--- config.mk ---
export PLATFORM = ihp-sg13g2
export DESIGN_NAME = gpu_regs
export DESIGN_NICKNAME = d
export VERILOG_FILES = /design/src/rtl/gpu_regs_pkg.sv /design/src/rtl/gpu_regs.sv
export SDC_FILE = /design/constraint.sdc
export NUM_CORES = 1
export LEC_CHECK = 0
export BUFFER_PORTS_ARGS = -buffer_cell sg13g2_buf_2
export CAP_MARGIN = 20
export CORE_ASPECT_RATIO = 1.5
export CORE_UTILIZATION = 48
export CTS_BUF_LIST = sg13g2_buf_8 sg13g2_buf_16
export DETAILED_ROUTE_END_ITERATION = 8
export PLACE_DENSITY_LB_ADDON = 0.05
export SYNTH_ARGS = -nofsm -noshare
export SYNTH_HDL_FRONTEND = slang
export SYNTH_SLANG_ARGS = --single-unit
--- constraint.sdc ---
create_clock -name clk -period 1.2 [get_ports clk]
set_input_delay 0.36 -clock clk [delete_from_list [all_inputs] [get_ports clk]]
set_output_delay 0.36 -clock clk [all_outputs]
set_load 0.01 [all_outputs]
--- src/rtl/gpu_regs_pkg.sv ---
// gpu_regs_pkg: register map, bit indices and AXI response codes for gpu_regs.
// Honours GPU_REGS_FRAME_COUNTER_EN (FRAME_COUNT register present when defined).
package gpu_regs_pkg;

  localparam logic [2:0] OFF_CTRL   = 3'd0;
  localparam logic [2:0] OFF_STATUS = 3'd1;
  localparam logic [2:0] OFF_TRI    = 3'd2;
  localparam logic [2:0] OFF_VBASE  = 3'd3;
  localparam logic [2:0] OFF_CBASE  = 3'd4;
  localparam logic [2:0] OFF_FCOUNT = 3'd5;
  localparam logic [2:0] OFF_ID     = 3'd6;
  localparam logic [2:0] OFF_NONE   = 3'd7;

  localparam int CTRL_START  = 0;
  localparam int CTRL_IRQ_EN = 1;
  localparam int STAT_BUSY   = 0;
  localparam int STAT_DONE   = 1;

  localparam logic [31:0] GPU_ID = 32'h4750_5530;

  typedef enum logic [1:0] {
    RESP_OKAY   = 2'b00,
    RESP_SLVERR = 2'b10
  } axi_resp_e;

  // Byte-lane merge of new data into an old word.
  function automatic logic [31:0] strb_merge(
    input logic [31:0] old_v,
    input logic [31:0] new_v,
    input logic [3:0]  strb
  );
    logic [31:0] res;
    res = old_v;
    for (int i = 0; i < 4; i++) begin
      if (strb[i]) res[8*i +: 8] = new_v[8*i +: 8];
    end
    return res;
  endfunction

  // Offsets that decode to a real register.
  function automatic logic is_mapped(input logic [2:0] off);
`ifdef GPU_REGS_FRAME_COUNTER_EN
    return off != OFF_NONE;
`else
    return (off != OFF_NONE) && (off != OFF_FCOUNT);
`endif
  endfunction

endpackage

--- src/rtl/gpu_regs.sv ---
// gpu_regs: AXI4-lite register target driving the GPU frame state machine.
// Optional FRAME_COUNT register enabled by GPU_REGS_FRAME_COUNTER_EN.
module gpu_regs
  import gpu_regs_pkg::*;
#(
  parameter int SADDR_WIDTH = 32,
  parameter int MADDR_WIDTH = 32
) (
  input  logic                   clk,
  input  logic                   reset_n,
  input  logic [SADDR_WIDTH-1:0] awaddr,
  input  logic [2:0]             awprot,
  input  logic                   awvalid,
  output logic                   awready,
  input  logic [31:0]            wdata,
  input  logic [3:0]             wstrb,
  input  logic                   wvalid,
  output logic                   wready,
  output logic [1:0]             bresp,
  output logic                   bvalid,
  input  logic                   bready,
  input  logic [SADDR_WIDTH-1:0] araddr,
  input  logic [2:0]             arprot,
  input  logic                   arvalid,
  output logic                   arready,
  output logic [31:0]            rdata,
  output logic [1:0]             rresp,
  output logic                   rvalid,
  input  logic                   rready,
  output logic                   frame_start,
  input  logic                   frame_end,
  output logic [31:0]            triangles_count,
  output logic [MADDR_WIDTH-1:0] base_addr_vertex,
  output logic [MADDR_WIDTH-1:0] base_addr_color,
  output logic                   irq
);

  logic        r_live;
  logic        r_aw_held;
  logic [2:0]  r_aw_off;
  logic        r_w_held;
  logic [31:0] r_wdata;
  logic [3:0]  r_wstrb;
  logic        r_bvalid;
  axi_resp_e   r_bresp;
  logic        r_rvalid;
  logic [31:0] r_rdata;
  axi_resp_e   r_rresp;
  logic        r_irq_en;
  logic        r_busy;
  logic        r_done;
  logic        r_frame_start;
  logic [31:0] r_tri;
  logic [31:0] r_vbase;
  logic [31:0] r_cbase;
`ifdef GPU_REGS_FRAME_COUNTER_EN
  logic [31:0] r_fcount;
`endif

  logic        w_aw_hs;
  logic        w_w_hs;
  logic        w_ar_hs;
  logic        w_commit;
  logic [2:0]  w_off;
  logic [31:0] w_data;
  logic [3:0]  w_strb;
  logic        w_start;
  logic        w_start_err;
  logic        w_start_go;
  logic        w_start_nil;
  logic        w_done_clr;
  logic        w_fend;
  axi_resp_e   w_wr_resp;
  logic [31:0] w_rd_data;
  axi_resp_e   w_rd_resp;
  logic        w_unused;

  assign w_unused = ^{awprot, arprot,
                      awaddr[SADDR_WIDTH-1:5], awaddr[1:0],
                      araddr[SADDR_WIDTH-1:5], araddr[1:0]};

  assign awready = r_live & ~r_aw_held & ~r_bvalid;
  assign wready  = r_live & ~r_w_held & ~r_bvalid;
  assign arready = r_live & ~r_rvalid;

  assign w_aw_hs  = awvalid & awready;
  assign w_w_hs   = wvalid & wready;
  assign w_ar_hs  = arvalid & arready;
  assign w_commit = (r_aw_held | w_aw_hs) & (r_w_held | w_w_hs)
                  & ~r_bvalid;

  assign w_off  = r_aw_held ? r_aw_off : awaddr[4:2];
  assign w_data = r_w_held ? r_wdata : wdata;
  assign w_strb = r_w_held ? r_wstrb : wstrb;

  assign w_start     = w_commit && (w_off == OFF_CTRL) && w_strb[0]
                     && w_data[CTRL_START];
  assign w_start_err = w_start && r_busy;
  assign w_start_go  = w_start && !r_busy && (r_tri != '0);
  assign w_start_nil = w_start && !r_busy && (r_tri == '0);
  assign w_done_clr  = w_commit && (w_off == OFF_STATUS) && w_strb[0]
                     && w_data[STAT_DONE];
  assign w_fend      = frame_end && r_busy;

  assign w_wr_resp = (!is_mapped(w_off) || w_start_err) ? RESP_SLVERR
                                                        : RESP_OKAY;

  assign bvalid           = r_bvalid;
  assign bresp            = r_bresp;
  assign rvalid           = r_rvalid;
  assign rdata            = r_rdata;
  assign rresp            = r_rresp;
  assign frame_start      = r_frame_start;
  assign triangles_count  = r_tri;
  assign base_addr_vertex = r_vbase[MADDR_WIDTH-1:0];
  assign base_addr_color  = r_cbase[MADDR_WIDTH-1:0];
  assign irq              = r_done & r_irq_en;

  // Write channel: hold AW/W independently, commit when both present.
  always_ff @(posedge clk or negedge reset_n) begin
    if (!reset_n) begin
      r_live    <= 1'b0;
      r_aw_held <= 1'b0;
      r_aw_off  <= '0;
      r_w_held  <= 1'b0;
      r_wdata   <= '0;
      r_wstrb   <= '0;
      r_bvalid  <= 1'b0;
      r_bresp   <= RESP_OKAY;
    end else begin
      r_live <= 1'b1;
      if (w_commit) begin
        r_aw_held <= 1'b0;
        r_w_held  <= 1'b0;
        r_bvalid  <= 1'b1;
        r_bresp   <= w_wr_resp;
      end else begin
        if (w_aw_hs) begin
          r_aw_held <= 1'b1;
          r_aw_off  <= awaddr[4:2];
        end
        if (w_w_hs) begin
          r_w_held <= 1'b1;
          r_wdata  <= wdata;
          r_wstrb  <= wstrb;
        end
        if (r_bvalid && bready) r_bvalid <= 1'b0;
      end
    end
  end

  // Configuration registers written by committed transactions.
  always_ff @(posedge clk or negedge reset_n) begin
    if (!reset_n) begin
      r_irq_en <= 1'b0;
      r_tri    <= '0;
      r_vbase  <= '0;
      r_cbase  <= '0;
    end else if (w_commit) begin
      case (w_off)
        OFF_CTRL:  if (w_strb[0]) r_irq_en <= w_data[CTRL_IRQ_EN];
        OFF_TRI:   r_tri   <= strb_merge(r_tri, w_data, w_strb);
        OFF_VBASE: r_vbase <= strb_merge(r_vbase, w_data, w_strb);
        OFF_CBASE: r_cbase <= strb_merge(r_cbase, w_data, w_strb);
        default:   ;
      endcase
    end
  end

  // Frame status: start pulse, BUSY/DONE, frame counter.
  always_ff @(posedge clk or negedge reset_n) begin
    if (!reset_n) begin
      r_frame_start <= 1'b0;
      r_busy        <= 1'b0;
      r_done        <= 1'b0;
`ifdef GPU_REGS_FRAME_COUNTER_EN
      r_fcount      <= '0;
`endif
    end else begin
      r_frame_start <= w_start_go;
      if (w_fend) begin
        r_busy <= 1'b0;
        r_done <= 1'b1;
      end else if (w_start_go) begin
        r_busy <= 1'b1;
        r_done <= 1'b0;
      end else if (w_start_nil) begin
        r_done <= 1'b1;
      end else if (w_done_clr) begin
        r_done <= 1'b0;
      end
`ifdef GPU_REGS_FRAME_COUNTER_EN
      if (w_fend) r_fcount <= r_fcount + 32'd1;
`endif
    end
  end

  // Read decode of the current (pre-commit) register values.
  always_comb begin
    w_rd_data = '0;
    w_rd_resp = RESP_OKAY;
    case (araddr[4:2])
      OFF_CTRL:   w_rd_data[CTRL_IRQ_EN] = r_irq_en;
      OFF_STATUS: begin
        w_rd_data[STAT_BUSY] = r_busy;
        w_rd_data[STAT_DONE] = r_done;
      end
      OFF_TRI:    w_rd_data = r_tri;
      OFF_VBASE:  w_rd_data = r_vbase;
      OFF_CBASE:  w_rd_data = r_cbase;
`ifdef GPU_REGS_FRAME_COUNTER_EN
      OFF_FCOUNT: w_rd_data = r_fcount;
`endif
      OFF_ID:     w_rd_data = GPU_ID;
      default:    w_rd_resp = RESP_SLVERR;
    endcase
  end

  // Read channel: one outstanding read, registered data.
  always_ff @(posedge clk or negedge reset_n) begin
    if (!reset_n) begin
      r_rvalid <= 1'b0;
      r_rdata  <= '0;
      r_rresp  <= RESP_OKAY;
    end else if (w_ar_hs) begin
      r_rvalid <= 1'b1;
      r_rdata  <= w_rd_data;
      r_rresp  <= w_rd_resp;
    end else if (r_rvalid && rready) begin
      r_rvalid <= 1'b0;
    end
  end

endmodule

--- ihp-sg13g2_excerpts/config.mk ---
# From ihp-sg13g2/config.mk (excerpt)
# The design's config.mk overrides what is set with ?=.
export DONT_USE_CELLS += \
sg13g2_lgcp_1 \
sg13g2_sighold \
sg13g2_slgcp_1 \
sg13g2_dfrbp_2
export IO_PLACER_V ?= Metal2
export IO_PLACER_H ?= Metal3
export CORE_MARGIN ?= 17.5
export PLACE_DENSITY ?= 0.65
export MIN_ROUTING_LAYER    ?= Metal2
export MAX_ROUTING_LAYER    ?= Metal5
--- ihp-sg13g2_excerpts/tech.lef ---
# From ihp-sg13g2/lef/sg13g2_tech.lef (excerpt)
LAYER Metal1
  TYPE ROUTING ;
  DIRECTION HORIZONTAL ;
  PITCH 0.42 ;
  WIDTH 0.16 ;
END Metal1
LAYER Metal2
  TYPE ROUTING ;
  DIRECTION VERTICAL ;
  PITCH 0.48 ;
  WIDTH 0.20 ;
END Metal2
LAYER Metal3
  TYPE ROUTING ;
  DIRECTION HORIZONTAL ;
  PITCH 0.42 ;
  WIDTH 0.20 ;
END Metal3
LAYER Metal4
  TYPE ROUTING ;
  DIRECTION VERTICAL ;
  PITCH 0.48 ;
  WIDTH 0.20 ;
END Metal4
LAYER Metal5
  TYPE ROUTING ;
  DIRECTION HORIZONTAL ;
  PITCH 0.42 ;
  WIDTH 0.20 ;
END Metal5
# From ihp-sg13g2/lef/sg13g2_stdcell.lef (excerpt)
SITE CoreSite
  CLASS CORE ;
  SIZE 0.48 BY 3.78 ;
END CoreSite
--- ihp-sg13g2_excerpts/setRC.tcl ---
# From ihp-sg13g2/setRC.tcl (excerpt)
# kohm/um and pF/um, for estimates until the routed wires are extracted.
set_layer_rc -layer Metal2 -resistance 2.53519E-03 -capacitance 1.69121E-04
set_layer_rc -layer Metal3 -resistance 1.54329E-03 -capacitance 1.82832E-04
set_layer_rc -layer Metal4 -resistance 6.31424E-04 -capacitance 1.66454E-04
set_layer_rc -layer Metal5 -resistance 6.84051E-04 -capacitance 8.57431E-05
set_wire_rc -signal -resistance 2.07259E-03 -capacitance 1.73072E-04
set_wire_rc -clock -resistance 2.48603E-03 -capacitance 1.44812E-04
--- ihp-sg13g2_excerpts/cells.lib ---
/* Excerpt of the cell library that the flow read, with its values unchanged. Cells: for some kinds
   of gate, the type with the most instances after synthesis of run 1. It also covers part of the
   worst setup path after layout of run 1. Some of that path's arcs have their delay table, in full.
   The other tables are samples, cut to their first index points. Other cells, attributes and tables
   are omitted. */
/* ihp-sg13g2/lib/sg13g2_stdcell_typ_1p20V_25C.lib */
library (sg13g2_stdcell_typ_1p20V_25C) {
  delay_model : table_lookup;
  capacitive_load_unit (1,pf);
  leakage_power_unit : "1pW";
  time_unit : "1ns";
  voltage_unit : "1V";
  nom_temperature : 25;
  nom_voltage : 1.2;
  operating_conditions (sg13g2_stdcell_typ_1p20V_25C) {
    process : 1;
    temperature : 25;
    voltage : 1.2;
  }
  power_lut_template (POWER_7x7ds1) {
    variable_1 : input_transition_time;
    variable_2 : total_output_net_capacitance;
  }
  lu_table_template (TIMING_DELAY_7x7ds1) {
    variable_1 : input_net_transition;
    variable_2 : total_output_net_capacitance;
  }
  power_lut_template (passive_POWER_7x1ds1) {
    variable_1 : input_transition_time;
  }
  cell (sg13g2_a21oi_2) {
    area : 14.5152;
    pin (Y) {
      direction : "output";
      function : "!((A1*A2)+B1)";
      timing () {
        related_pin : "A2";
        timing_sense : negative_unate;
        timing_type : combinational;
        cell_rise (TIMING_DELAY_7x7ds1) {
          index_1 ("0.0186, 0.0966, 0.174, 0.3294, 0.6408, 1.263, 2.5074");
          index_2 ("0.001, 0.0468, 0.078, 0.1296, 0.216, 0.36, 0.6");
          values ( \
            "0.0509954, 0.185723, 0.276053, 0.425305, 0.674506, 1.09062, 1.78287", \
            "0.0785486, 0.218856, 0.309313, 0.458601, 0.708429, 1.12431, 1.81796", \
            "0.0945351, 0.246691, 0.338073, 0.487466, 0.737381, 1.15398, 1.84574", \
            "0.115043, 0.29586, 0.39299, 0.545452, 0.796008, 1.21197, 1.90491", \
            "0.139365, 0.374467, 0.487033, 0.653668, 0.913164, 1.33236, 2.02566", \
            "0.166534, 0.485578, 0.62723, 0.82579, 1.11708, 1.55978, 2.26214", \
            "0.203125, 0.633946, 0.824522, 1.08217, 1.43557, 1.9471, 2.70491" \
          );
        }
      }
    }
    pin (A1) {
      direction : "input";
      capacitance : 0.00581304;
    }
    pin (A2) {
      direction : "input";
      capacitance : 0.00608028;
    }
    pin (B1) {
      direction : "input";
      capacitance : 0.00564011;
    }
  }
  cell (sg13g2_a22oi_1) {
    area : 10.8486;
    cell_leakage_power : 138.865;
    pin (Y) {
      direction : "output";
      function : "!((A1*A2)+(B1*B2))";
    }
    pin (A1) {
      direction : "input";
      capacitance : 0.00310361;
    }
    pin (A2) {
      direction : "input";
      capacitance : 0.00309569;
    }
    pin (B1) {
      direction : "input";
      capacitance : 0.00303787;
    }
    pin (B2) {
      direction : "input";
      capacitance : 0.00301539;
    }
  }
  cell (sg13g2_buf_1) {
    area : 7.2576;
    pin (X) {
      direction : "output";
      function : "A";
      timing () {
        related_pin : "A";
        timing_sense : positive_unate;
        timing_type : combinational;
        cell_rise (TIMING_DELAY_7x7ds1) {
          index_1 ("0.0186, 0.0966, 0.174, 0.3294, 0.6408, 1.263, 2.5074");
          index_2 ("0.001, 0.0234, 0.039, 0.0648, 0.108, 0.18, 0.3");
          values ( \
            "0.0497009, 0.115315, 0.158891, 0.230819, 0.350969, 0.551218, 0.884669", \
            "0.0829743, 0.149228, 0.192875, 0.26469, 0.385024, 0.585176, 0.91895", \
            "0.103788, 0.170779, 0.214343, 0.286279, 0.406452, 0.606907, 0.940268", \
            "0.132908, 0.202704, 0.246186, 0.317797, 0.437829, 0.63809, 0.971759", \
            "0.172056, 0.249008, 0.292117, 0.363637, 0.483223, 0.683356, 1.01661", \
            "0.224761, 0.315172, 0.358203, 0.429152, 0.5489, 0.747993, 1.08054", \
            "0.295565, 0.406667, 0.45348, 0.525325, 0.64542, 0.845755, 1.1786" \
          );
        }
      }
    }
    pin (A) {
      direction : "input";
      capacitance : 0.00226339;
    }
  }
  cell (sg13g2_dfrbpq_1) {
    area : 48.9888;
    cell_leakage_power : 510.516;
    pin (Q) {
      direction : "output";
      function : "IQ";
    }
    pin (CLK) {
      direction : "input";
      capacitance : 0.00276968;
      internal_power () {
        rise_power (passive_POWER_7x1ds1) {
          index_1 ("0.0186, 0.0966, 0.174");
          values ( \
            "0.0110468, 0.0106605, 0.0106869" \
          );
        }
      }
    }
    pin (D) {
      direction : "input";
      capacitance : 0.00141962;
    }
    pin (RESET_B) {
      direction : "input";
      capacitance : 0.00508666;
    }
    ff (IQ,IQN) {
      clear : "RESET_B'";
      clocked_on : "CLK";
      next_state : "D";
    }
  }
  cell (sg13g2_dfrbpq_2) {
    area : 50.8032;
    pin (Q) {
      direction : "output";
      function : "IQ";
      timing () {
        related_pin : "CLK";
        timing_sense : non_unate;
        timing_type : rising_edge;
        cell_fall (TIMING_DELAY_7x7ds1) {
          index_1 ("0.0186, 0.0966, 0.174, 0.3294, 0.6408, 1.263, 2.5074");
          index_2 ("0.001, 0.0468, 0.078, 0.1296, 0.216, 0.36, 0.6");
          values ( \
            "0.166796, 0.229169, 0.264228, 0.321604, 0.417295, 0.576601, 0.841756", \
            "0.204373, 0.266674, 0.301771, 0.359087, 0.454836, 0.614001, 0.879566", \
            "0.229688, 0.291984, 0.327085, 0.384473, 0.480137, 0.639458, 0.904642", \
            "0.266348, 0.328652, 0.363775, 0.42114, 0.516847, 0.676008, 0.941281", \
            "0.317347, 0.379652, 0.414753, 0.472102, 0.567793, 0.727, 0.992259", \
            "0.386113, 0.448498, 0.483598, 0.540978, 0.636648, 0.795895, 1.06114", \
            "0.47277, 0.535037, 0.570129, 0.627507, 0.723248, 0.882508, 1.14765" \
          );
        }
      }
    }
    pin (CLK) {
      direction : "input";
      capacitance : 0.00277906;
    }
    pin (D) {
      direction : "input";
      capacitance : 0.00142328;
    }
    pin (RESET_B) {
      direction : "input";
      capacitance : 0.00513072;
    }
    ff (IQ,IQN) {
      clear : "RESET_B'";
      clocked_on : "CLK";
      next_state : "D";
    }
  }
  cell (sg13g2_mux2_1) {
    area : 18.144;
    cell_leakage_power : 246.339;
    pin (X) {
      direction : "output";
      function : "(!S*A0)+(S*A1)";
      internal_power () {
        related_pin : "S";
        rise_power (POWER_7x7ds1) {
          index_1 ("0.0186, 0.0966");
          index_2 ("0.001, 0.0234");
          values ( \
            "0.00907677, 0.00945737", \
            "0.00898543, 0.00934673" \
          );
        }
      }
    }
    pin (A0) {
      direction : "input";
      capacitance : 0.00278055;
    }
    pin (A1) {
      direction : "input";
      capacitance : 0.00288461;
    }
    pin (S) {
      direction : "input";
      capacitance : 0.00505031;
    }
  }
  cell (sg13g2_nand2_1) {
    area : 7.2576;
    cell_leakage_power : 81.2456;
    pin (Y) {
      direction : "output";
      function : "!(A*B)";
    }
    pin (A) {
      direction : "input";
      capacitance : 0.00288593;
    }
    pin (B) {
      direction : "input";
      capacitance : 0.00297812;
    }
  }
}
Word-level counts from Yosys, hierarchy flattened. Cells that the tools add are included.

Flip-flop bits (word level): 180. Input port bits: 114. Output and inout bits: 139. Logic and storage cells: 121.

Eq/ne operators: 11. Multiplexer cells: 22. Bitwise operators: 18. Reductions and logical operators: 43.

Operator list (number): $pmux W30 S4 (1); $reduce_and A3 Y1 (13); $logic_not A32 Y1 (1); $mux W32 (1); $reduce_bool A32 Y1 (1); $logic_and A1 B1 Y1 (14); $mux W1 (14); $eq A3 B2 Y1 const B (4); $and A1 B1 Y1 (11); $reduce_bool A2 Y1 (5); $eq A3 B3 Y1 const B (3); $eq A3 B1 Y1 const B (2); $logic_not A3 Y1 (2); $ne A3 B3 Y1 const B (2); $reduce_or A6 Y1 (1); $not A1 Y1 (5); $pmux W1 S5 (1); $mux W2 (2); $mux W4 (1); $pmux W1 S4 (1); $reduce_and A2 Y1 (2); $reduce_bool A4 Y1 (1); $mux W3 (1); $logic_not A1 Y1 (2); other kinds (2) (3).

Longest topological paths before layout. Gate-level depths: netlist of run 1.

Word-level depth: 15. Mapped depth: 8. Depth with buffers taken out: 5.

Worst setup path before layout of run 1. Ideal clock, no wire load.

Path kind: input to register. From: input awvalid. To: register r_tri[1] (netlist: triangles_count[1]). Library setup time: 0.122 ns. Data arrival time: 1.152 ns. Required time: 1.078 ns. Slack: -0.074 ns. Cell stages on the path: 7. Buffers on the path: 2. Cell sequence: a21oi_2 > or3_1 > buf_4 > nor3_2 > and2_1 > buf_4 > mux2_1.

Word-level cells in the longest chain between the ends: 5.

Ends and longest elaborated chain: start: declaration (line gpu_regs.sv:13) `input logic awvalid,`; $and A1 B1 Y1 (line gpu_regs.sv:86) `assign w_aw_hs = awvalid & awready;`; $or A1 B1 Y1 (line gpu_regs.sv:89) `assign w_commit = (r_aw_held | w_aw_hs) & (r_w_held | w_w_hs)`; $and A1 B1 Y1 (line gpu_regs.sv:89); $and A1 B1 Y1 (line gpu_regs.sv:90) `& ~r_bvalid;`; $reduce_and A3 Y1 (no source line); end signal: assignment (line gpu_regs.sv:162) `OFF_TRI: r_tri <= strb_merge(r_tri, w_data, w_strb);`; end: declaration (line gpu_regs.sv:53) `logic [31:0] r_tri;`.

Every way passes these cells. A chain may end at the register's enable or synchronous reset.

Worst setup path in the final report of run 1.
From: register r_live. To: register r_wstrb[3].

Word-level cells in the longest chain between the ends: 8. Elaborated cells between the ends (all ways): 12. Those cells by class: bitwise: 11; reduce/logical: 1.

Ends and longest elaborated chain: start: declaration (line gpu_regs.sv:38) `logic r_live;`; start signal: assignment (line gpu_regs.sv:122) `r_live <= 1'b0;`; start signal: assignment (line gpu_regs.sv:131) `r_live <= 1'b1;`; $and A1 B1 Y1, on equally long branches (2 in series) (line gpu_regs.sv:82, gpu_regs.sv:83); $and A1 B1 Y1, on equally long branches (line gpu_regs.sv:86, gpu_regs.sv:87); $or A1 B1 Y1 (line gpu_regs.sv:89); $and A1 B1 Y1 (line gpu_regs.sv:89); $and A1 B1 Y1 (line gpu_regs.sv:90); $not A1 Y1 (no source line); $reduce_and A2 Y1 (no source line) *; end signal: assignment (line gpu_regs.sv:145) `r_wstrb <= wstrb;`; end: declaration (line gpu_regs.sv:43) `logic [3:0] r_wstrb;`.

Every way passes the cells marked *; elsewhere a longest branch is shown, timed or not.

The excerpt's cells in the synthesized netlist of run 1.
Instances and area: dfrbpq_1 (number 178, total area 8720.0 um^2); mux2_1 (number 178, total area 3229.6 um^2); a22oi_1 (number 47, total area 509.9 um^2); nand2_1 (number 38, total area 275.8 um^2); buf_1 (number 20, total area 145.2 um^2); a21oi_2 (number 2, total area 29.0 um^2); types not in the excerpt (24) (number 187, total area 1825.3 um^2); total (number 650, total area 14734.8 um^2).

Cell delays on the worst setup path of the routed design of run 1. Loads are pin plus wire capacitance. Wire resistance can move a delay away from a plain table lookup.

Path kind: register to register. Launch clock arrival: 0.3662 ns.

Arc by arc: dfrbpq_2 (timing arc CLK -> Q, edges rise -> fall, input wire delay 0.0000 ns, input slew 0.0283 ns, load 0.0179 pF, arc delay 0.1943 ns); buf_2 (timing arc A -> X, edges fall -> fall, input wire delay 0.0003 ns, input slew 0.0401 ns, load 0.0099 pF, arc delay 0.0831 ns); a21oi_2 (timing arc A2 -> Y, edges fall -> rise, input wire delay 0.0002 ns, input slew 0.0284 ns, load 0.0102 pF, arc delay 0.0818 ns); or3_2 (timing arc C -> X, edges rise -> rise, input wire delay 0.0001 ns, input slew 0.0727 ns, load 0.0253 pF, arc delay 0.1328 ns); buf_1 (timing arc A -> X, edges rise -> rise, input wire delay 0.0002 ns, input slew 0.0640 ns, load 0.0094 pF, arc delay 0.0937 ns); and3_1 (timing arc C -> X, edges rise -> rise, input wire delay 0.0001 ns, input slew 0.0477 ns, load 0.0204 pF, arc delay 0.1791 ns); buf_8 (timing arc A -> X, edges rise -> rise, input wire delay 0.0003 ns, input slew 0.0984 ns, load 0.1002 pF, arc delay 0.1327 ns); buf_2 (timing arc A -> X, edges rise -> rise, input wire delay 0.0004 ns, input slew 0.0631 ns, load 0.0257 pF, arc delay 0.1156 ns); mux2_1 (timing arc S -> X, edges rise -> fall, input wire delay 0.0002 ns, input slew 0.0627 ns, load 0.0041 pF, arc delay 0.1667 ns).

Data arrival time: 1.5477 ns. Required time: 1.4481 ns. Slack: -0.0996 ns.

==> summary.md, run 1 <==
| Metric | Value |
|---|---|
| Status | finished, violations left |
| Failing checks | fanout limit, setup timing |
| Num rows | 56 |
| Reg2Reg Depth | 8 |
| Hold Path Origin | rready |
| H-tree Lvls | 5 |
| Die Y | 250 µm |
| Tightest Pin Transition | 203 ps |
| Iteration-0 DRC Markers | 311 |
| Cells after synthesis | 650 |
| DIE AREA | 0.0444 mm² |
| WL per Instance | 33.7 µm |
| CTS tree | done |
| Max-fanout violation count | 1 |
| Clk slew on worst S/H paths | 30 ps |
| Register Area | 0.00873 mm² |
| Critical Path Source Type | register |
| Critical path class | reg2reg |
| DRT Pass-1 Iters | 4 |
| Power per cell area | 1160 mW/mm² |
| GR peak layer | Metal2 |
| Vias in the first global route | 6894 |
| DR vias/cell | 6.16 |
| Crit-path max FO | 8 |
| Post-Syn Area per Cell | 22.7 µm² |
| Skew final | 5.89 ps |
| First-pass GRT wire length | 51.7 mm |
| Final Hold Vio Count | 0 |
| Initial core utilization | 0.488 |
| Final instance area | 0.0197 mm² |
| Netlist cell types | 30 |
| DRT Wirelength | 34.8 mm |
| Setup crit end kind | register |
| Total Routing Usage GR | 0.104 |
| Worst r2r src | r_live |
| Clock Latency Late Sink | 370 ps |
| Min Tclk post-route | 1300 ps |
| Mapped cell area | 0.0147 mm² |
| Final Max Slew Viols | 0 |
| Worst hold stages | 2 |
| GPL Wtd Cong | 0.536 |
| Bufs on Longest Clock Path | 3 |
| CTS Buf Count | 49 |
| Largest net degree at the start of global routing | 17 |
| Slew HR | 0.919 |
| Final #Nets | 1136 |
| Share of layout cells above drive strength 1 | 0.348 |
| Cell Area, Placed | 0.0177 mm² |
| Commonest cells after routing, fill and taps aside | buf_2 (230), mux2_1 (178), dfrbpq_1 (174) |
| CTS Root Cell | buf_8 |
| Number of well taps | 0 |
| Max_cap viols | 0 |
| Sequential element share of the synthesized area | 0.592 |
| Port buffer count | 186 |
| FF+latch count, synth | 178 |
| Reg-to-reg slack, setup | -100 ps |
| Layout Area Growth over Synthesis | 34.0% |
| Grt total ovfl | 0 |
| FF-to-FF End | r_wstrb[3] |
| Worst hold path class | in2reg |
| Synth Flop Type | dfrbpq_1 |
| Layout Utilization | 0.654 |
| Core box area | 0.0302 mm² |
| Routing usage on Metal4 | 0.00180 |
| Final worst-path cycle share | 1.08 |
| Critical path required time | 1450 ps |
| DRC Markers | 0 |
| Setup_tns | -4440 ps |
| Area taken by multi-input logic gates | 0.00545 mm² |
| HPWL Detailed | 27.3 mm |
| YS warnings | 1 |
| DR vias | 6371 |
| Filler cells | 1456 |
| Worst vdd ir | 10000 µV |
| Most common cell after layout, fill and taps aside | buf_2 |
| DIE WIDTH | 178 µm |
| Antenna Nets Post-Route | 0 |
| Total I/O pin count | 253 |
| Hold Path End | rvalid |
| Antenna diodes | 0 |
| Initial antenna violation count | 0 |
| Metal2 GRT Util | 0.266 |
| Critical Path AT | 1550 ps |
| RSZ-0062 raised after global routing | yes |
| Final setup violation count | 92 |
| GR Util Metal3 | 0.158 |
| P_leak | 818 nW |
| Fmax | 0.769 GHz |
| # clock sinks | 178 |
| Final worst slack | -99.6 ps |
[stage by stage]
stage	setup WS [ps]	instances	power, mW	hold slack [ps]
after floorplan	-47.8	651	14.4	287
after global placement	-255	950	16.7	271
after global routing	-159	1034	23.8	122
after CTS	-102	1026	22.9	110
final	-99.6	1034	22.9	123
after detailed placement	-285	950	16.8	275
[flip-flops by register name, summed over array words and instances, names as in the netlist]
signal            cells
r_wstrb               4
r_aw_off              3
r_irq_en              1
base_addr_color      32
bvalid                1
frame_start           1
r_aw_held             1
triangles_count      32
r_wdata              32
rvalid                1
r_live                1
base_addr_vertex     32
r_w_held              1
bresp                 1
r_done                1
rresp                 1
rdata                32
r_busy                1
[metal layers]
layer	vias to the layer above	routed length, µm	part of all wire
Metal1	3231	-	-
Metal2	3013	18800	0.54
Metal3	127	15100	0.43
Metal4	0	951	0.027
Metal5	-	0	0
[timing repair]
item,CTS,global route
setup endpoints to repair,127,165
setup buffers,13,9
cloned,0,0
pin swaps,8,7
gates resized for setup,34,27
hold buffers,0,0
[cell families (layout without fill, tap and decap cells)]
| logic type | after synthesis | in the layout | share of synthesized area |
|---|---|---|---|
| buffers and inverters | 67 | 450 | 0.0451 |
| multiplexers | 178 | 178 | 0.219 |
| AO/OA/AOI/OAI | 111 | 111 | 0.0756 |
| flip-flops | 178 | 178 | 0.592 |
| AND/OR/NAND/NOR | 114 | 114 | 0.0674 |
| other | 2 | 3 | 0.000985 |
[synth_stat cells, types with 2 or more instances]
cell type,number,area share
dfrbpq_1,178,0.59
mux2_1,178,0.22
a22oi_1,47,0.035
nand2_1,38,0.019
a21oi_1,33,0.020
o21ai_1,26,0.016
nor2_1,24,0.012
buf_1,20,0.0099
inv_1,18,0.0066
buf_4,13,0.013
or2_1,13,0.0080
buf_2,10,0.0062
nor4_1,9,0.0066
nor2b_1,8,0.0049
buf_8,6,0.0096
nand2b_1,4,0.0025
and2_1,3,0.0018
and3_1,3,0.0026
nand4_1,3,0.0022
nor3_2,3,0.0033
a21o_1,2,0.0017
a21oi_2,2,0.0020
nand3b_1,2,0.0017
[worst max-delay path by stage]
stage | slack [ps] | end | from
after floorplan | -50 | triangles_count[1] | awvalid
after CTS | -100 | wready | r_live
final | -100 | r_wstrb[3] | r_live
after global placement | -250 | triangles_count[8] | awvalid
after detailed placement | -290 | triangles_count[6] | awvalid
after global routing | -160 | wready | r_live
[power breakdown]
part	internal, mW	switching (mW)
registers	10.9	0.950
clock network	3.99	1.96
logic	2.87	2.25
[critical path, cell delays in order, from the launching register on]
cell and delay [ps]:
dfrbpq_2 190, buf_2 80, a21oi_2 80, or3_2 130, buf_1 90, and3_1 180, buf_8 130, buf_2 120
mux2_1 170
[final cells by class]
cell class              count  share of cell area
multi-input cells         403               0.276
tie cells                   3             0.00110
flip-flops and latches    178               0.442
clock inverters            14             0.00386
repair buffers            369               0.196
inverters                  18             0.00496
clock buffers              49              0.0762
Note: power is estimated with default switching activity, not from simulation.
==> inputs of run 2 (changes only) <==
CELL_PAD_IN_SITES_DETAIL_PLACEMENT = 0   (was default)
CELL_PAD_IN_SITES_GLOBAL_PLACEMENT = 1   (was default)
CORE_UTILIZATION = 43   (was 48)
clock period = 1.38 ns   (was 1.2 ns; I/O delays follow)
==> summary.md, run 2 (synthesis results as in run 1) <==
| Metric | Value |
|---|---|
| Initial antenna violation count | 0 |
| Worst hold path class | in2reg |
| Setup crit end kind | output pin |
| Reg-to-reg slack, setup | 110 ps |
| Slew HR | 0.887 |
| Grt total ovfl | 0 |
| Layout Area Growth over Synthesis | 28.0% |
| DR vias/cell | 6.30 |
| Total power | 19.5 mW |
| Sequential Power Share | 0.531 |
| FF-to-FF End | base_addr_vertex[17] |
| Min Tclk post-route | 1310 ps |
| First-pass GRT wire length | 51.4 mm |
| WL per Instance | 35.8 µm |
| Fmax | 0.764 GHz |
| Worst r2r src | r_w_held |
| Total Routing Usage GR | 0.0945 |
| Cell Area, Placed | 0.0173 mm² |
| WHS | 181 ps |
| Final #Nets | 1070 |
| Die Y | 262 µm |
| Gate power share | 0.205 |
| Vias in the first global route | 6697 |
| Int Pwr | 15.2 mW |
| H-tree Lvls | 5 |
| CTS tree | done |
| Total I/O pin count | 253 |
| DRT Wirelength | 34.7 mm |
| Skew final | 6.47 ps |
| CTS Buf Count | 49 |
| Core box area | 0.0336 mm² |
| Final Max Slew Viols | 0 |
| Max-fanout violation count | 1 |
| Clock Latency Late Sink | 370 ps |
| HPWL Detailed | 26.9 mm |
| Failing checks | fanout limit |
| Iteration-0 DRC Markers | 268 |
| Antenna diodes | 0 |
| Port buffer count | 186 |
| Final instance area | 0.0189 mm² |
| DRC Markers | 0 |
| # clock sinks | 178 |
| Commonest cells after routing, fill and taps aside | buf_2 (198), mux2_1 (178), dfrbpq_1 (175) |
| Hold Path End | bvalid |
| Final Hold Vio Count | 0 |
| Power per cell area | 1040 mW/mm² |
| Bufs on Longest Clock Path | 3 |
| DRT Pass-1 Iters | 4 |
| Antenna Nets Post-Route | 0 |
| Most common cell after layout, fill and taps aside | buf_2 |
| Final worst-path cycle share | 0.948 |
| P_leak | 1060 nW |
| Clock power share | 0.264 |
| Critical Path Source Type | register |
| Number of well taps | 0 |
| DIE AREA | 0.0487 mm² |
| Final setup violation count | 0 |
| Critical path class | reg2out |
| Tightest Pin Transition | 284 ps |
| DR vias | 6098 |
| Switching Fraction | 0.223 |
| Crit-path max FO | 8 |
| Hold Path Origin | bready |
| Largest net degree at the start of global routing | 17 |
| Initial core utilization | 0.438 |
| CTS Root Cell | buf_8 |
| GPL Wtd Cong | 0.544 |
| Status | finished, violations left |
| Layout Utilization | 0.561 |
| Worst hold stages | 2 |
| DIE WIDTH | 186 µm |
| Max_cap viols | 0 |
| Clk slew on worst S/H paths | 30 ps |
| P_sw | 4.36 mW |
| Critical path required time | 970 ps |
| RSZ-0062 raised after global routing | no |
| Critical Path AT | 890 ps |
| Num rows | 59 |
| Share of layout cells above drive strength 1 | 0.303 |
| Worst vdd ir | 16800 µV |
| Reg2Reg Depth | 5 |
run 2: final cells by class:
class | count | area [µm²]
clock buffer | 49 | 1500
clock inverter | 14 | 76.2
fill | 1834 | 14800
inverter | 18 | 98.0
multi-input combinational | 403 | 5350
sequential | 178 | 8730
tie | 3 | 21.8
timing repair buffer | 303 | 3090
run 2: stage by stage:
stage               cells  TNS [ps]  setup WS (ps)
floorplan             651         0           51.8
global placement      904     -8590           -101
detailed placement    904     -9750           -128
CTS                   967         0           5.67
global route          968         0           3.19
finish                968         0           71.5
run 2: how the worst max path moves through the flow:
stage               startpoint                   end  slack (ps)  cells past startpoint
detailed placement     awvalid  base_addr_vertex[30]        -130                      7
finish               r_aw_held               awready          70                      3
CTS                     bvalid                wready           6                      4
global placement       awvalid  base_addr_vertex[20]        -100                      7
global route            bvalid               awready           3                      4
floorplan              awvalid    triangles_count[1]          50                      7
run 2: layer usage:
layer / vias to the layer above / global-route usage / routed length, µm
Metal1: 3088 / - / -
Metal2: 2928 / 0.231 / 18600
Metal3: 82 / 0.151 / 15500
Metal4: 0 / 0.00320 / 561
Metal5: - / 0 / 0
run 2: power by group through the flow:
stage                     combinational, mW  sequential, mW  clock [mW]
after global placement                 3.99            10.4           0
final                                  4.01            10.4        5.16
after floorplan                        2.15            10.3           0
after global routing                   4.36            10.5        5.44
after CTS                              4.07            10.4        5.20
after detailed placement               4.04            10.4           0
run 2: what timing repair did:
item | 4_1_cts | 5_1_grt
setup buffers | 0 | 1
pin swaps | 0 | 1
setup endpoints to repair | 2 | 12
hold buffers | 0 | 0
resized for setup | 3 | 2
run 2: worst max-delay path: stages, from the launching register on:
cell	delay, ps
dfrbpq_2	230
buf_1	120
nor2_1	80
buf_2	100
==> inputs of run 3 (changes only) <==
ABC_AREA = 1   (was default)
CORE_UTILIZATION = 42   (was 43)
==> summary.md, run 3 <==
| Metric | Value |
|---|---|
| Status | finished, violations left |
| Failing checks | fanout limit |
| Slew HR | 0.874 |
| FF+latch count, synth | 178 |
| Register Area | 0.00873 mm² |
| Setup crit end kind | output pin |
| Total Routing Usage GR | 0.0959 |
| CTS tree | done |
| Final Max Slew Viols | 0 |
| Antenna Nets Post-Route | 0 |
| Dpl cells | 1110 |
| P_leak | 1090 nW |
| Tightest Pin Transition | 316 ps |
| Number of well taps | 0 |
| Max-fanout violation count | 1 |
| Most common library cells after synthesis | dfrbpq_1 (178), nand2_1 (118), inv_1 (110) |
| Grt total ovfl | 0 |
| YS warnings | 1 |
| Clock Latency Late Sink | 380 ps |
| Critical Path Source Type | register |
| First-pass GRT wire length | 53.6 mm |
| Dominant cell type by area after synthesis | dfrbpq_1 |
| Top-count cell post-synth | dfrbpq_1 |
| Initial antenna violation count | 0 |
| RSZ-0062 raised after global routing | yes |
| Clk slew on worst S/H paths | 30 ps |
| GPL Wtd Cong | 0.547 |
| Layout Utilization | 0.557 |
| Crit-path max FO | 3 |
| Share of layout cells above drive strength 1 | 0.285 |
| Port buffer count | 186 |
| Vias in the first global route | 7249 |
| Most common cell after layout, fill and taps aside | buf_2 |
| Commonest cells after routing, fill and taps aside | buf_2 (213), dfrbpq_1 (175), inv_1 (123) |
| DIE AREA | 0.0499 mm² |
| # clock sinks | 178 |
| DIE WIDTH | 188 µm |
| Synth Flop Type | dfrbpq_1 |
| Skew final | 18.5 ps |
| DRC Markers | 0 |
| Sequential element share of the synthesized area | 0.589 |
| Area taken by multi-input logic gates | 0.00481 mm² |
| Critical path class | reg2out |
| Iteration-0 DRC Markers | 289 |
| Netlist cell types | 31 |
| Final worst-path cycle share | 0.957 |
| Share of the synthesized area in the top cell type | 0.589 |
| Final Hold Vio Count | 0 |
| Worst hold path class | in2reg |
| DRT Wirelength | 35.9 mm |
| WL per Instance | 30.4 µm |
| Final setup violation count | 0 |
| DR vias/cell | 5.94 |
| Layout Area Growth over Synthesis | 30.2% |
| WHS | 169 ps |
| Bufs on Longest Clock Path | 3 |
| Final std cells w/o fill | 1181 |
| Post-Syn Area per Cell | 18.4 µm² |
| Final #Nets | 1283 |
| H-tree Lvls | 5 |
| Mapped cell area | 0.0148 mm² |
| Max_cap viols | 0 |
| Antenna diodes | 0 |
| Filler cells | 1938 |
| DRT Pass-1 Iters | 5 |
| Power per cell area | 1020 mW/mm² |
| CTS Root Cell | buf_8 |
| DR vias | 7018 |
| Setup_tns | 0 ps |
| Fmax | 0.757 GHz |
| Num rows | 60 |
| Critical path required time | 970 ps |
| Critical Path AT | 910 ps |
| Total I/O pin count | 253 |
| Min Tclk post-route | 1320 ps |
| HPWL Detailed | 28.7 mm |
| Top post-synthesis cells by area | dfrbpq_1 (59%), mux2_1 (8.4%), o21ai_1 (6.4%), nand2_1 (5.8%), a22oi_1 (4.3%) |
| Cells after synthesis | 807 |
| Largest net degree at the start of global routing | 17 |
| Initial core utilization | 0.428 |
| Core box area | 0.0346 mm² |
| CTS Buf Count | 49 |
| Final worst slack | 58.8 ps |
| Worst vdd ir | 8560 µV |
| Die Y | 265 µm |
| Post-Place Worst Slack | -197 ps |
-- run 3: cell types whose count changed in the layout (fill, tap and decap cells not counted), moves of 6 or more --
| cell | before | now |
|---|---|---|
| a21oi_1 | 33 | 39 |
| a22oi_1 | 47 | 59 |
| o21ai_1 | 26 | 105 |
| nor2_1 | 23 | 17 |
| nor2b_1 | 8 | 2 |
| inv_1 | 32 | 123 |
| nor2b_2 | 0 | 12 |
| mux2_1 | 178 | 69 |
| buf_1 | 69 | 108 |
| or2_1 | 13 | 0 |
| nand3_1 | 1 | 11 |
| buf_2 | 198 | 213 |
| nand2_1 | 37 | 117 |
-- run 3: per-layer routing --
layer	share of wire	GRT usage	up-vias	routed length (µm)
Metal2	0.55	0.252	3287	19700
Metal1	-	-	3591	-
Metal3	0.43	0.144	136	15300
Metal5	0.00025	0	-	9
Metal4	0.024	0.00154	4	858
-- run 3: worst paths after layout --
check | start | slack (ps) | cells past startpoint | to
max in group asynchronous | reset_n | 630 | 3 | triangles_count[6]
hold reg to reg | r_wdata[31] | 290 | 2 | r_wdata[31]
min in group asynchronous | reset_n | 400 | 2 | r_wdata[19]
hold / removal | frame_end | 170 | 2 | r_busy
setup reg to reg | r_aw_held | 90 | 10 | base_addr_color[1]
setup / recovery | r_live | 60 | 5 | wready
-- run 3: report_power, final --
| part | internal, mW | switching [mW] |
|---|---|---|
| sequential | 9.35 | 0.829 |
| combinational | 1.99 | 2.31 |
| clock | 3.47 | 1.68 |
| total | 14.8 | 4.82 |
-- run 3: cells by family (layout without fill, tap and decap cells) --
family,count (synthesis),count (layout),synth area share
DFF,178,178,0.589
muxes,69,69,0.0845
buffers and inverters,164,537,0.0873
other,2,3,0.000980
and+or+nand+nor,187,187,0.103
AOI/OAI and AO/OA,207,207,0.135
-- run 3: worst max-delay path, stage by stage, from the launching register on --
cell      delay (ps)
dfrbpq_2         190
inv_4             40
nor2_2            90
inv_2             60
nor2_2            60
buf_2             90
-- run 3: layout make-up --
| cell class | instances | share of cell area |
|---|---|---|
| Clock buffer | 49 | 0.0779 |
| Multi-Input combinational cell | 463 | 0.249 |
| Inverter | 113 | 0.0326 |
| Clock inverter | 14 | 0.00395 |
| Tie cell | 3 | 0.00113 |
| Sequential cell | 178 | 0.452 |
| Timing Repair Buffer | 361 | 0.183 |
-- run 3: per-stage QoR --
step | cell area, µm² | power, mW
after floorplan | 14800 | 12.3
after global placement | 17500 | 14.4
after detailed placement | 17500 | 14.5
after CTS | 19100 | 19.7
after global routing | 19300 | 20.5
final | 19300 | 19.6
-- run 3: what timing repair did --
item                       in CTS  in global routing
pin swaps                       0                  2
setup buffers                   0                  8
setup endpoints to repair       2                 67
gates resized for setup         2                 19
hold buffers                    0                  0
